<file path="src/rtl/sa_pkg.sv">
// Shared definitions for the systolic-array front end.
// Holds the default operand/accumulator widths, the default row count,
// the signed operand type and the row skewer FSM state encoding.
package sa_pkg;
  localparam int SA_WIDTH = 8;   // operand width per lane (matches mac WIDTH)
  localparam int SA_ACC_W = 32;  // mac accumulator width
  localparam int SA_N     = 4;   // lanes / array rows

  typedef logic signed [SA_WIDTH-1:0] sa_operand_t;

  typedef enum logic [1:0] {
    IDLE,
    STREAM,
    DRAIN
  } sa_skew_state_t;
endpackage

</file>
<file path="src/rtl/sa_delay_line.sv">
// sa_delay_line: DEPTH-stage shift register of {valid, data}.
// A cycle with in_vld=0 shifts in a bubble (valid 0, data 0), so data is
// zero wherever valid is zero. hold freezes every stage; rst_n clears them.
// Ports:
//   clk, rst_n      clock, synchronous active-low clear
//   hold            freeze all stages this cycle
//   in_vld/in_data  stage-1 input
//   out_vld/out_data  last-stage contents
//   occupied        any stage holds a valid entry
module sa_delay_line #(
  parameter int WIDTH = 8,
  parameter int DEPTH = 1
) (
  input  logic             clk,
  input  logic             rst_n,
  input  logic             hold,
  input  logic             in_vld,
  input  logic [WIDTH-1:0] in_data,
  output logic             out_vld,
  output logic [WIDTH-1:0] out_data,
  output logic             occupied
);

  logic [DEPTH:1]            vld_pipe;
  logic [DEPTH:1][WIDTH-1:0] dat_pipe;

  always_ff @(posedge clk) begin
    if (!rst_n) begin
      vld_pipe <= '0;
      dat_pipe <= '0;
    end else if (!hold) begin
      vld_pipe[1] <= in_vld;
      dat_pipe[1] <= in_vld ? in_data : '0;
      for (int k = 2; k <= DEPTH; k++) begin
        vld_pipe[k] <= vld_pipe[k-1];
        dat_pipe[k] <= dat_pipe[k-1];
      end
    end
  end

  assign out_vld  = vld_pipe[DEPTH];
  assign out_data = dat_pipe[DEPTH];
  assign occupied = |vld_pipe;

endmodule

</file>
<file path="src/rtl/sa_row_skewer.sv">
// sa_row_skewer: input staging for the systolic array.
// Accepts one N-lane operand vector per transfer and delays lane i by i+1
// non-stalled cycles, forming the diagonal wavefront the mac rows expect.
// After a frame's last vector the block refuses input until the skew has
// drained, so frames never overlap inside the array.
// Ports:
//   clk, rst_n           clock, synchronous active-low reset
//   in_valid/in_ready    handshake; transfer = in_valid & in_ready
//   in_data              N lanes, lane i = in_data[i*WIDTH +: WIDTH]
//   in_last              vector ends the frame
//   stall                global freeze from array control
//   out_data/out_en      skewed operand and enable per mac row
//   out_last             marks lane N-1 output of the frame's last vector
//   busy                 frame in progress or data in flight
module sa_row_skewer
  import sa_pkg::*;
#(
  parameter int WIDTH = SA_WIDTH,
  parameter int N     = SA_N
) (
  input  logic               clk,
  input  logic               rst_n,
  input  logic               in_valid,
  output logic               in_ready,
  input  logic [N*WIDTH-1:0] in_data,
  input  logic               in_last,
  input  logic               stall,
  output logic [N*WIDTH-1:0] out_data,
  output logic [N-1:0]       out_en,
  output logic               out_last,
  output logic               busy
);

  localparam int CNT_W = $clog2(N + 1);

  sa_skew_state_t         state, state_nxt;
  logic [CNT_W-1:0]       drain_cnt;
  logic                   xfer;
  logic [N-1:0]           lane_vld;
  logic [N-1:0]           lane_occ;
  logic [N-1:0][WIDTH-1:0] lane_dat;
  logic                   last_q;

  assign xfer = in_valid & in_ready;

  // Lane i is i+1 stages deep; the tail lane also carries in_last so the
  // frame marker lines up with the final operand of the wavefront.
  for (genvar i = 0; i < N; i++) begin : g_lane
    if (i == N-1) begin : g_tail
      logic [WIDTH:0] tail_q;
      sa_delay_line #(.WIDTH(WIDTH+1), .DEPTH(i+1)) u_dl (
        .clk      (clk),
        .rst_n    (rst_n),
        .hold     (stall),
        .in_vld   (xfer),
        .in_data  ({in_last, in_data[i*WIDTH +: WIDTH]}),
        .out_vld  (lane_vld[i]),
        .out_data (tail_q),
        .occupied (lane_occ[i])
      );
      assign lane_dat[i] = tail_q[WIDTH-1:0];
      assign last_q      = tail_q[WIDTH];
    end else begin : g_body
      sa_delay_line #(.WIDTH(WIDTH), .DEPTH(i+1)) u_dl (
        .clk      (clk),
        .rst_n    (rst_n),
        .hold     (stall),
        .in_vld   (xfer),
        .in_data  (in_data[i*WIDTH +: WIDTH]),
        .out_vld  (lane_vld[i]),
        .out_data (lane_dat[i]),
        .occupied (lane_occ[i])
      );
    end
  end

  // Enables are masked during stall so the macs never re-accumulate held data;
  // the data itself stays on the bus.
  assign out_data = lane_dat;
  assign out_en   = lane_vld & {N{~stall}};
  assign out_last = last_q & lane_vld[N-1] & ~stall;

  // Drain counter: loaded on the last transfer, hits zero together with out_last.
  always_ff @(posedge clk) begin
    if (!rst_n)
      drain_cnt <= '0;
    else if (xfer && in_last)
      drain_cnt <= CNT_W'(N);
    else if (!stall && drain_cnt != '0)
      drain_cnt <= drain_cnt - 1'b1;
  end

  always_ff @(posedge clk) begin
    if (!rst_n) state <= IDLE;
    else        state <= state_nxt;
  end

  always_comb begin
    state_nxt = state;
    case (state)
      IDLE:    if (xfer) state_nxt = in_last ? DRAIN : STREAM;
      STREAM:  if (xfer && in_last) state_nxt = DRAIN;
      DRAIN:   if (out_last) state_nxt = IDLE;  // out_last already excludes stall
      default: state_nxt = IDLE;
    endcase
  end

  always_comb begin
    in_ready = !stall && (state != DRAIN);
    busy     = (state != IDLE) || (drain_cnt != '0) || (|lane_occ);
  end

endmodule
</file>
<file path="config.mk">
export PLATFORM = ihp-sg13g2
export DESIGN_NAME = sa_row_skewer
export DESIGN_NICKNAME = d
export VERILOG_FILES = /design/src/rtl/sa_pkg.sv /design/src/rtl/sa_delay_line.sv /design/src/rtl/sa_row_skewer.sv
export SDC_FILE = /design/constraint.sdc
export NUM_CORES = 1
export LEC_CHECK = 0
export BUFFER_PORTS_ARGS = -buffer_cell sg13g2_buf_2
export CAP_MARGIN = 30
export CORE_UTILIZATION = 50
export CTS_CLUSTER_SIZE = 4
export DETAILED_ROUTE_END_ITERATION = 10
export HOLD_SLACK_MARGIN = 0.03
export PLACE_DENSITY = 0.77
export SYNTH_ARGS = -nofsm -noshare
export SYNTH_HDL_FRONTEND = slang
export SYNTH_SLANG_ARGS = --single-unit
</file>
<file path="constraint.sdc">
create_clock -name clk -period 0.8 [get_ports clk]
set_input_delay 0.04 -clock clk [delete_from_list [all_inputs] [get_ports clk]]
set_output_delay 0.04 -clock clk [all_outputs]
set_load 0.03 [all_outputs]
</file>
== Word level (Yosys, flattened, before mapping) ==
Cells that the tools add are included.

* Bitwise gates (word level): 6
* Equality and inequality tests: 6
* $add $sub $neg: 1
* Muxes and demuxes: 11
* Reduce and logical (&&, ||, !) cells: 13

{| class="wikitable"
|+ Operators by type and width
! kind !! count
|-
| 8-bit two-way mux || 3
|-
| 10-bit OR reduction || 1
|-
| 9-bit two-way mux || 1
|-
| 2-bit two-way mux || 4
|-
| 3-bit two-way mux || 2
|-
| 2-bit != test, second input constant || 3
|-
| 2-bit one-hot mux with 3 select lines || 1
|-
| 4-bit AND || 1
|-
| 2-bit nonzero test || 2
|-
| 1-bit AND || 3
|-
| 1-bit logical AND || 3
|-
| 3-bit AND reduction || 1
|-
| 3-bit nonzero test || 1
|-
| 3-bit by 1-bit subtractor with 3-bit output, second input constant || 1
|-
| 2-bit by 1-bit equality test with 1-bit output, second input constant || 1
|-
| 2-bit equality test, second input constant || 1
|-
| 2-bit zero test || 1
|-
| 1-bit logical OR || 2
|-
| 2-bit by 1-bit != test with 1-bit output, second input constant || 1
|-
| 1-bit inverter || 2
|-
| 2-bit OR reduction || 1
|-
| 1-bit zero test || 1
|}

* Bits of input ports: 37
* Logic and storage cells: 54
* Output and inout port bits: 39
* Flip-flop bits (word level): 99

== Longest topological paths before layout ==
Gate-level depths: netlist of the first run.

* Depth in word-level cells: 6
* Depth in mapped cells: 5
* Gate-level depth less buffers: 3

== Modules after synthesis ==
Synthesis of the first run repeated with hierarchy kept, for this count alone.

* Cells, all modules: 484
* Area total of the unflattened synthesis: 8,266.4 um^2

{| class="wikitable"
|+ Modules (own cells, without submodules)
! module !! instances !! area each (um^2) !! sequential area each (um^2) !! cells each
|-
| sa_delay_line (g_lane[3].g_tail.u_dl) || 1 || 3,229.6 || 1,959.6 || 186
|-
| sa_delay_line (g_lane[2].g_body.u_dl) || 1 || 2,220.8 || 1,322.7 || 128
|-
| sa_delay_line (g_lane[1].g_body.u_dl) || 1 || 1,509.6 || 881.8 || 89
|-
| sa_delay_line (g_lane[0].g_body.u_dl) || 1 || 756.6 || 440.9 || 43
|-
| sa_row_skewer || 1 || 549.8 || 244.9 || 38
|}

== Least setup slack after synthesis of the first run ==
OpenSTA, ideal clock, no wires.

* Path type: flip-flop to flip-flop
* Start: register g_lane[3].g_tail.u_dl.vld_pipe[4] (netlist bit)
* End: register state[1]
* Data required time: 674 ps
* Buffers on the path: 0
* Path slack: -94 ps
* Arrival time: 767 ps
* Stages on the path, launching flop included: 4
* Setup time: 126 ps
* Period minus slack after synthesis: 894 ps
* Path through: dfrbpq_1 -> nor2b_1 -> and2_1 -> o21ai_1

* Cells in the longest elaborated chain, start to end: 4

{| class="wikitable"
|+ RTL lines
! item !! RTL line !! source
|-
| from (decl) || sa_delay_line.sv:24 || <nowiki>logic [DEPTH:1] vld_pipe;</nowiki>
|-
| from (signal, indexed assignment) || sa_delay_line.sv:35 || <nowiki>vld_pipe[k] <= vld_pipe[k-1];</nowiki>
|-
| 1-bit AND (2 in a row) || sa_row_skewer.sv:81 || <nowiki>assign out_last = last_q & lane_vld[N-1] & ~stall;</nowiki>
|-
| via out_last || sa_row_skewer.sv:30 || <nowiki>output logic out_last,</nowiki>
|-
| 2-bit != test (no source line) || - ||
|-
| 3-bit AND reduction (no source line) || - ||
|-
| to (signal assigned) || sa_row_skewer.sv:95 || <nowiki>else state <= state_nxt;</nowiki>
|-
| to (decl) || sa_row_skewer.sv:36 || <nowiki>sa_skew_state_t state, state_nxt;</nowiki>
|}

The timed path passes the listed nets, and every way through them passes these cells.
A chain may end at the register's enable or synchronous reset.

== Worst setup path after layout of the first run ==
* Start: register state[1]
* End: output port busy

* Cells in the longest elaborated chain, start to end: 3

{| class="wikitable"
|+ RTL lines
! item !! RTL line !! source
|-
| 2-bit nonzero test || sa_row_skewer.sv:110 || <nowiki>busy = (state != IDLE) || (drain_cnt != '0) || (|lane_occ);</nowiki>
|-
| 1-bit logical OR (2 in a row) || sa_row_skewer.sv:110 ||
|-
| to (decl) || sa_row_skewer.sv:31 || <nowiki>output logic busy</nowiki>
|}

Every way passes these cells.

==> impl_metrics.csv, run 1 <==
group,metric,value,unit
run_status,status,"complete, but fails checks",
run_status,violations,"fanout limit, setup timing",
floorplanning,start_util,0.514,
drt,drt-initial-drc-count,161,
power_and_ir_drop,netSwitchingFraction,0.152,
min_path,hold_path_class,"in2reg",
grt,antenna_found_initial,0,
timing,rsz0062_at_grt,"true",
grt,grt_pass1_wl,22600,µm
grt,grt.total_usage,0.0766,
timing,timing.final.ws_setup,-0.203,ns
critical_path,crit_slowest_cell,"dfrbpq_1",
synth,ys_ff_latch,93,
grt,grtUsagemetal2,0.203,
placement,dpl_cell_area,0.00915,mm²
synth,syn_avg_cell_area,17.3,µm²
critical_path,worstPathArrival,0.96,ns
power_and_ir_drop,power_density,947,mW/mm²
clocking,cts_buffers,17,
grt,busiest_layer,"Metal2",
finish,layoutNonFillerInstCount,678,
critical_path,r2r_start,"state[0]",
timing,hold_viol,0,
critical_path,start_kind,"flip-flop",
drt,num_vias,3487,
clocking,cts_tree,"built",
critical_path,r2r_end,"g_lane[0].g_body.u_dl.out_data[3]",
drt,firstDrtPassIters,4,
clocking,path_clk_slew,0.04,ns
timing,drv_slew,0,
drt,viasPerCell,5.14,
synth,synthDistinctLibCells,25,
critical_path,path_delay_family,"simple AND/OR/NAND/NOR gates",
critical_path,path_cells,"buf_2 -> nor4_2 -> nand3_1 -> buf_2",
finish,fin_area,0.0104,mm²
grt,grt_pass1_vias,3635,
placement,pre_cts_ws,-0.0275,ns
floorplanning,die_x,159,µm
power_and_ir_drop,p_switching,1.49,mW
synth,dominantRegCellSynth,"dfrbpq_1",
clocking,clk_latency,0.33,ns
synth,seq_area_frac_synth,0.596,
critical_path,slowest_delay,0.18,ns
critical_path,worst_path_most_repeated_cell,"buf_2",
synth,ys_warn_count,1,
timing,drv_fanout,1,
floorplanning,coreArea,0.0149,mm²
floorplanning,rows,32,
drt,ant_nets,0,
timing,finalSetupTns,-2.15,ns
finish,nFillCells,686,
grt,grt_use_metal3,0.113,
grt,grt_max_degree,17,
power_and_ir_drop,ir_drop,19.1,mV
floorplanning,nWellTaps,0,
finish,antenna_cells,0,
critical_path,cp.depth,4,
power_and_ir_drop,p_int,8.35,mW
critical_path,cp_max_fo,2,
placement,dp_hpwl,10200,µm
min_path,hold_depth,4,
power_and_ir_drop,power_leakage,352,nW
synth,synth_top_area_frac,0.596,
critical_path,crit_required,0.76,ns
grt,globalRouteOverflowTotal,0,
timing,clock.fmax,997,MHz
timing,finalCriticalPeriod,1.00,ns
critical_path,reg2reg_slack,-0.09,ns
clocking,cts-root-buf,"buf_4",
critical_path,ff2ff_path_depth,6,
grt,use_metal4,0.00250,
finish,drive_gt1_frac,0.209,
synth,synth_area_leaders,"dfrbpq_1, a21oi_1, nand2_1",
synth,syn-cell-area,0.00764,mm²
floorplanning,fp.dieArea,0.0252,mm²
timing,finClkSkew,0.00385,ns
clocking,htree_levels,4,
synth,yosysMostFrequentCell,"dfrbpq_1",
min_path,min_from,"stall",
synth,synth_cells,442,
timing,max_slew_margin,0.925,
floorplanning,die_h,159,µm
timing,timing.final.crit_share,1.25,
placement,gp_congestion,0.513,
clocking,clock_path_buffers,2,
drt,wl,13900,µm
synth,synth_top_area_cell,"dfrbpq_1",
clocking,cts_sinks,93,
finish,fin_nets,714,
placement,dp_cells,609,
min_path,hold_path_end,"g_lane[2].g_body.u_dl.dat_pipe[6]",
timing,setup_viol,38,
power_and_ir_drop,power,9.84,mW
critical_path,end_kind,"output port",
synth,synth_common_cells,"dfrbpq_1, a21oi_1, nand2_1, nand2b_1, buf_1",
finish,area_delta_synth_final,36.1,%
run,maxCapViolations,0,
power_and_ir_drop,p_seq_frac,0.657,
drt,drc,0,
power_and_ir_drop,combPwrFrac,0.077,
placement,port_buffers,75,
drt,wl_per_cell,20.5,µm
floorplanning,io_pins,76,
power_and_ir_drop,power_frac_clock,0.266,
timing,worst_pin_slew,0.188,ns
critical_path,cp.buffers_inverters,2,
critical_path,critPathKind,"reg2out",
==> logic make-up (layout without fill, tap and decap cells) <==
group	count (synthesis)	in the layout	share of synthesized area
DFF	93	93	0.596
other	1	93	0.000950
AOI/OAI and AO/OA	95	95	0.115
buffers and inverters	60	204	0.0777
and+or+nand+nor	193	193	0.210
==> layer usage <==
layer | vias up | wire [µm]
Metal1 | 1897 | -
Metal2 | 1517 | 7920
Metal3 | 73 | 5520
Metal4 | 0 | 460
Metal5 | - | 0
==> worst register-to-register path, delay by kind of cell, from the launching register on <==
| kind | cells | stage delay, ns |
|---|---|---|
| buffers and inverters | 3 | 0.29 |
| AND/OR/NAND/NOR | 2 | 0.20 |
| flip-flops | 1 | 0.18 |
| AO/OA/AOI/OAI | 1 | 0.09 |
==> stage by stage <==
stage               utilization  hold slack, ns
floorplan                     -           0.123
global placement          0.616           0.214
detailed placement        0.616           0.217
CTS                       0.698          0.0403
global route              0.699          0.0333
finish                    0.699          0.0437
==> power groups by stage <==
| stage | logic, mW | clock network (mW) | registers (mW) |
|---|---|---|---|
| global route | 0.828 | 2.85 | 6.46 |
| detailed placement | 0.610 | 0 | 6.52 |
| floorplan | 0.369 | 0 | 6.53 |
| finish | 0.761 | 2.62 | 6.46 |
| global placement | 0.597 | 0 | 6.52 |
| CTS | 0.745 | 2.69 | 6.46 |
==> repair_timing <==
action,CTS,global route
hold endpoints to repair,38,0
pin swaps,6,6
endpoints found under the setup margin,14,45
resized for setup,27,3
hold buffers,34,0
setup buffers,13,4
==> flip-flops by register name, summed over array words and instances (netlist names) <==
name	cells
g_lane.g_tail.u_dl.vld_pipe	4
g_lane.g_tail.u_dl.out_data	9
drain_cnt	3
g_lane.g_body.u_dl.out_data	24
g_lane.g_tail.u_dl.dat_pipe	27
state	2
g_lane.g_body.u_dl.dat_pipe	24
==> cell type report <==
cell class                 count  area [µm²]  area share
clock buffer                  17         392      0.0377
clock inverter                 3        16.3     0.00157
sequential                    93        4560       0.439
timing repair buffer         182        2230       0.214
tie                           93         675      0.0649
inverter                       2        10.9     0.00105
multi-input combinational    288        2510       0.241
==> how the worst max path moves through the flow <==
stage / from / endpoint
after floorplan: g_lane[3].g_tail.u_dl.vld_pipe[4] / state[1]
after global placement: state[0] / g_lane[0].g_body.u_dl.out_data[2]
after detailed placement: state[0] / g_lane[0].g_body.u_dl.out_data[3]
after CTS: state[0] / in_ready
after global routing: state[1] / busy
final: state[1] / busy
==> layout by cell type (no fill, tap or decap), types with 34 or more instances in the layout <==
cell / count
buf_8: 40
nand2_1: 86
dfrbpq_1: 89
buf_1: 35
tiehi: 93
nand3_1: 34
nand2b_1: 53
a21oi_1: 88
buf_2: 86
dlygate4sd3_1: 34
Note: power is estimated with default switching activity, not from simulation.
==> inputs of run 2 (changes only) <==
--- a/config.mk
+++ b/config.mk
@@ -7,11 +7,12 @@
 export LEC_CHECK = 0
 export BUFFER_PORTS_ARGS = -buffer_cell sg13g2_buf_2
 export CAP_MARGIN = 30
-export CORE_UTILIZATION = 50
+export CORE_UTILIZATION = 52
+export CTS_BUF_LIST = sg13g2_buf_2 sg13g2_buf_4 sg13g2_buf_8
 export CTS_CLUSTER_SIZE = 4
 export DETAILED_ROUTE_END_ITERATION = 10
 export HOLD_SLACK_MARGIN = 0.03
-export PLACE_DENSITY = 0.77
+export PLACE_DENSITY = 0.8
 export SYNTH_ARGS = -nofsm -noshare
 export SYNTH_HDL_FRONTEND = slang
 export SYNTH_SLANG_ARGS = --single-unit
==> impl_metrics.csv, run 2 (synthesized netlist as in run 1, its figures left out) <==
group,metric,value,unit
floorplanning,io_pins,76,
clocking,cts-root-buf,"buf_4",
clocking,clock_path_buffers,2,
clocking,path_clk_slew,0.04,ns
finish,nFillCells,614,
min_path,hold_path_class,"in2reg",
grt,grt.total_usage,0.0795,
finish,antenna_cells,0,
critical_path,path_delay_family,"simple AND/OR/NAND/NOR gates",
drt,viasPerCell,5.20,
critical_path,worst_path_most_repeated_cell,"buf_2",
floorplanning,die_x,156,µm
finish,top_register,"g_lane.g_tail.u_dl.dat_pipe",
finish,layout_common_cells,"tiehi, dfrbpq_1, buf_2",
finish,layout_commonest_cell,"tiehi",
grt,grt_pass1_vias,3717,
timing,clock.fmax,1010,MHz
finish,layoutNonFillerInstCount,678,
clocking,cts_tree,"built",
clocking,cts_sinks,93,
placement,gp_congestion,0.521,
finish,fin_nets,714,
critical_path,crit_slowest_cell,"dfrbpq_1",
floorplanning,rows,31,
critical_path,slowest_delay,0.18,ns
drt,drc,0,
critical_path,crit_required,0.76,ns
timing,timing.final.ws_setup,-0.190,ns
min_path,hold_depth,5,
drt,wl,14100,µm
grt,grt_max_degree,17,
critical_path,ff2ff_path_depth,6,
drt,firstDrtPassIters,4,
timing,timing.final.crit_share,1.24,
critical_path,cp.buffers_inverters,2,
placement,pre_cts_ws,-0.0251,ns
critical_path,cp.depth,4,
finish,largest_reg_flops,27,
grt,globalRouteOverflowTotal,0,
timing,drv_slew,0,
critical_path,endpoint,"busy",
timing,finClkSkew,0.00532,ns
grt,antenna_found_initial,0,
drt,dr_wl_metal4,289,µm
run_status,violations,"fanout limit, setup timing",
finish,seq_area,0.00456,mm²
critical_path,r2r_start,"state[0]",
grt,grt_pass1_wl,22500,µm
critical_path,reg2reg_slack,-0.05,ns
critical_path,path_cells,"buf_2 -> nor4_2 -> nand3_1 -> buf_2",
critical_path,cp-startpoint,"state[0]",
critical_path,r2r_end,"g_lane[3].g_tail.u_dl.dat_pipe[7]",
drt,route.metal3.wl,5410,µm
finish,fin_util,0.733,
floorplanning,nWellTaps,0,
timing,drv_fanout,1,
floorplanning,start_util,0.541,
floorplanning,fp.dieArea,0.0244,mm²
run,maxCapViolations,0,
drt,metal2_length,8350,µm
critical_path,worstPathArrival,0.95,ns
timing,finalCriticalPeriod,0.990,ns
finish,multi_input_area,0.00251,mm²
placement,dp_hpwl,10100,µm
timing,max_slew_margin,0.923,
timing,worst_pin_slew,0.192,ns
drt,drt-initial-drc-count,169,
drt,ant_nets,0,
clocking,clk_latency,0.34,ns
timing,rsz0062_at_grt,"true",
placement,dp_cells,612,
power_and_ir_drop,power_leakage,309,nW
critical_path,end_kind,"output port",
clocking,htree_levels,4,
drt,num_vias,3526,
floorplanning,die_h,156,µm
finish,area_delta_synth_final,35.4,%
placement,port_buffers,75,
timing,hold_viol,0,
clocking,cts_buffers,17,
run_status,status,"complete, but fails checks",
timing,setup_viol,28,
critical_path,start_kind,"flip-flop",
power_and_ir_drop,ir_drop,15.1,mV
floorplanning,coreArea,0.0141,mm²
drt,wl_per_cell,20.7,µm
power_and_ir_drop,power_density,952,mW/mm²
critical_path,cp_max_fo,2,
critical_path,critPathKind,"reg2out",
finish,drive_gt1_frac,0.209,
run 2: cell count changes in the layout (fill, tap and decap cells not counted):
cell	previous run	this run
buf_8	40	35
buf_2	86	90
buf_1	35	33
buf_4	3	5
and2_1	1	2
and2_2	1	0
dfrbpq_1	89	90
dfrbpq_2	4	3
dlygate4sd3_1	34	35
nor2b_1	1	0
nor2b_2	5	6
run 2: final cells by class:
| class | count | area share |
|---|---|---|
| clock buffer | 17 | 0.0379 |
| timing repair buffer | 182 | 0.211 |
| multi-input combinational | 288 | 0.243 |
| clock inverter | 3 | 0.00158 |
| tie | 93 | 0.0652 |
| sequential | 93 | 0.441 |
| inverter | 2 | 0.00105 |
run 2: routing by layer:
metal,up-vias,global-route usage,part of all wire
Metal3,67,0.115,0.38
Metal4,4,0,0.021
Metal5,-,0,0.0011
Metal1,1895,-,-
Metal2,1560,0.214,0.59
run 2: through the flow:
stage               area (µm²)  hold WS (ns)  TNS, ns  total power [mW]
floorplan                 8310         0.123        0              6.90
CTS                      10200        0.0351    -2.94              9.88
global route             10300        0.0372    -2.95              10.2
finish                   10300        0.0575    -1.09              9.85
detailed placement        9180         0.214   -0.172              7.13
global placement          9170         0.211        0              7.12
run 2: worst min path at each step:
| stage | from | endpoint | slack (ns) |
|---|---|---|---|
| after floorplan | in_last | drain_cnt[0] | 0.12 |
| after detailed placement | in_data[11] | g_lane[1].g_body.u_dl.dat_pipe[3] | 0.21 |
| after CTS | in_valid | g_lane[3].g_tail.u_dl.dat_pipe[3] | 0.04 |
| after global placement | in_data[2] | g_lane[0].g_body.u_dl.out_data[2] | 0.21 |
| after global routing | in_valid | g_lane[3].g_tail.u_dl.dat_pipe[2] | 0.04 |
| final | in_valid | g_lane[3].g_tail.u_dl.dat_pipe[2] | 0.06 |
run 2: worst min-delay path, stage by stage:
cell and delay, ns:
buf_2 0.06, nor2b_2 0.09, buf_8 0.09, nand3_1 0.05, a21oi_1 0.05
run 2: timing repair:
| item | in CTS | in global routing |
|---|---|---|
| resized for setup | 9 | 17 |
| setup buffers | 4 | 8 |
| hold endpoints to repair | 39 | 0 |
| setup endpoints to repair | 33 | 45 |
| hold buffers | 35 | 0 |
| pin swaps | 3 | 19 |
run 2: power by group:
| group | total (mW) | switching (mW) | internal, mW |
|---|---|---|---|
| sequential | 6.46 | 0.0378 | 6.42 |
| clock | 2.63 | 1.11 | 1.52 |
| combinational | 0.761 | 0.357 | 0.404 |
| total | 9.85 | 1.50 | 8.35 |
==> inputs of run 3 (changes only) <==
--- a/config.mk
+++ b/config.mk
@@ -11,6 +11,7 @@
 export CTS_BUF_LIST = sg13g2_buf_2 sg13g2_buf_4 sg13g2_buf_8
 export CTS_CLUSTER_SIZE = 4
 export DETAILED_ROUTE_END_ITERATION = 10
+export GPL_TIMING_DRIVEN = 0
 export HOLD_SLACK_MARGIN = 0.03
 export PLACE_DENSITY = 0.8
 export SYNTH_ARGS = -nofsm -noshare
==> impl_metrics.csv, run 3 (synthesized netlist as in run 1, its figures left out) <==
group,metric,value,unit
timing,setup_viol,67,
critical_path,cp_max_fo,8,
timing,finalSetupTns,-12.37,ns
drt,viasPerCell,5.57,
timing,rsz0062_at_grt,"true",
timing,max_slew_margin,0.910,
min_path,hold_path_class,"in2reg",
timing,timing.final.crit_share,1.43,
grt,grt_pass1_wl,26200,µm
clocking,htree_levels,4,
drt,wl,17600,µm
finish,layout_common_cells,"tiehi, nand2_1, a21oi_1, dfrbpq_1, buf_2",
timing,clock.fmax,874,MHz
critical_path,worstPathArrival,1.35,ns
drt,firstDrtPassIters,5,
drt,drc,0,
grt,antenna_found_initial,0,
run,maxCapViolations,0,
floorplanning,die_h,156,µm
grt,use_metal4,0.00318,
timing,timing.final.ws_setup,-0.344,ns
placement,dp_cells,643,
floorplanning,coreArea,0.0141,mm²
finish,drive_gt1_frac,0.217,
floorplanning,rows,31,
placement,dpl_cell_area,0.00924,mm²
grt,grt_use_metal3,0.132,
floorplanning,nWellTaps,0,
finish,largest_reg_flops,27,
floorplanning,die_x,156,µm
clocking,cts_tree,"built",
placement,dp_hpwl,11900,µm
finish,layoutNonFillerInstCount,714,
grt,grt_max_degree,17,
floorplanning,fp.dieArea,0.0244,mm²
floorplanning,io_pins,76,
timing,finClkSkew,0.00647,ns
grt,globalRouteOverflowTotal,0,
timing,drv_fanout,1,
timing,finalCriticalPeriod,1.14,ns
critical_path,crit_required,1.01,ns
critical_path,start_kind,"flip-flop",
run_status,status,"complete, but fails checks",
finish,layout_commonest_cell,"tiehi",
clocking,cts-root-buf,"buf_4",
critical_path,critPathKind,"reg2reg",
critical_path,end_kind,"flip-flop",
run_status,violations,"fanout limit, setup timing",
floorplanning,start_util,0.541,
grt,busiest_layer,"Metal2",
placement,gp_congestion,0.523,
finish,fin_area,0.0109,mm²
finish,top_register,"g_lane.g_tail.u_dl.dat_pipe",
grt,grt_pass1_vias,3920,
clocking,clock_path_buffers,2,
timing,worst_pin_slew,0.227,ns
drt,wl_per_cell,24.6,µm
timing,hold_viol,0,
timing,drv_slew,0,
placement,pre_cts_ws,-0.479,ns
finish,antenna_cells,0,
clocking,cts_buffers,17,
power_and_ir_drop,ir_drop,20.7,mV
finish,fin_nets,750,
finish,area_delta_synth_final,43.3,%
power_and_ir_drop,power_density,915,mW/mm²
placement,port_buffers,75,
drt,ant_nets,0,
clocking,cts_sinks,93,
clocking,clk_latency,0.34,ns
power_and_ir_drop,power_leakage,291,nW
grt,grt.total_usage,0.0957,
drt,drt-initial-drc-count,294,
finish,nFillCells,536,
drt,num_vias,3978,
grt,grtUsagemetal2,0.263,
clocking,path_clk_slew,0.04,ns
## run 3: final cells by class
class                      instances  area (µm²)  share of cell area
clock buffer                      17         392              0.0358
sequential                        93        4570               0.418
buffer                            54         624              0.0570
inverter                           2        12.7             0.00116
timing repair buffer             164        2120               0.194
clock inverter                     3        16.3             0.00149
tie                               93         675              0.0617
multi-input combinational        288        2530               0.232
## run 3: where the power goes
group / internal (mW) / switching, mW / total, mW
combinational: 0.466 / 0.418 / 0.883
clock: 1.52 / 1.14 / 2.67
sequential: 6.42 / 0.0416 / 6.47
total: 8.41 / 1.60 / 10.0
## run 3: worst paths after layout
kind              slack, ns                               from                                 to  depth (start not counted)
setup / recovery      -0.34                           state[0]  g_lane[1].g_body.u_dl.dat_pipe[0]                          9
hold / removal         0.05                           in_valid  g_lane[3].g_tail.u_dl.dat_pipe[2]                          5
setup reg to reg      -0.34                           state[0]  g_lane[1].g_body.u_dl.dat_pipe[0]                          9
hold reg to reg        0.29  g_lane[1].g_body.u_dl.out_data[4]  g_lane[1].g_body.u_dl.out_data[4]                          2
## run 3: routing by layer
layer   share of wire  up-vias  wire (µm)
Metal4          0.063        0       1100
Metal5              0        -          0
Metal1              -     1975          -
Metal2           0.56     1840       9830
Metal3           0.38      163       6650
## run 3: metrics by stage
step,util,hold slack (ns),power [mW]
final,0.775,0.0454,10.0
after global routing,0.775,0.0356,10.3
after CTS,0.747,0.0392,9.90
after detailed placement,0.654,0.220,7.13
after global placement,0.637,0.215,7.07
after floorplan,-,0.123,6.90
## run 3: worst max-delay path: stages (launching register included)
cell and delay (ns):
dfrbpq_1 0.19, nand2b_1 0.09, buf_8 0.09, buf_16 0.07
buf_1 0.10, buf_16 0.10, buf_8 0.07, buf_4 0.11
nand3_1 0.09, a21oi_1 0.11
## run 3: what timing repair did
action | 4_1_cts | 5_1_grt
endpoints found under the setup margin | 45 | 108
pin swaps | 11 | 15
setup buffers | 13 | 8
endpoints found under the hold margin | 38 | 2
resized for setup | 35 | 56
hold buffers | 34 | 1
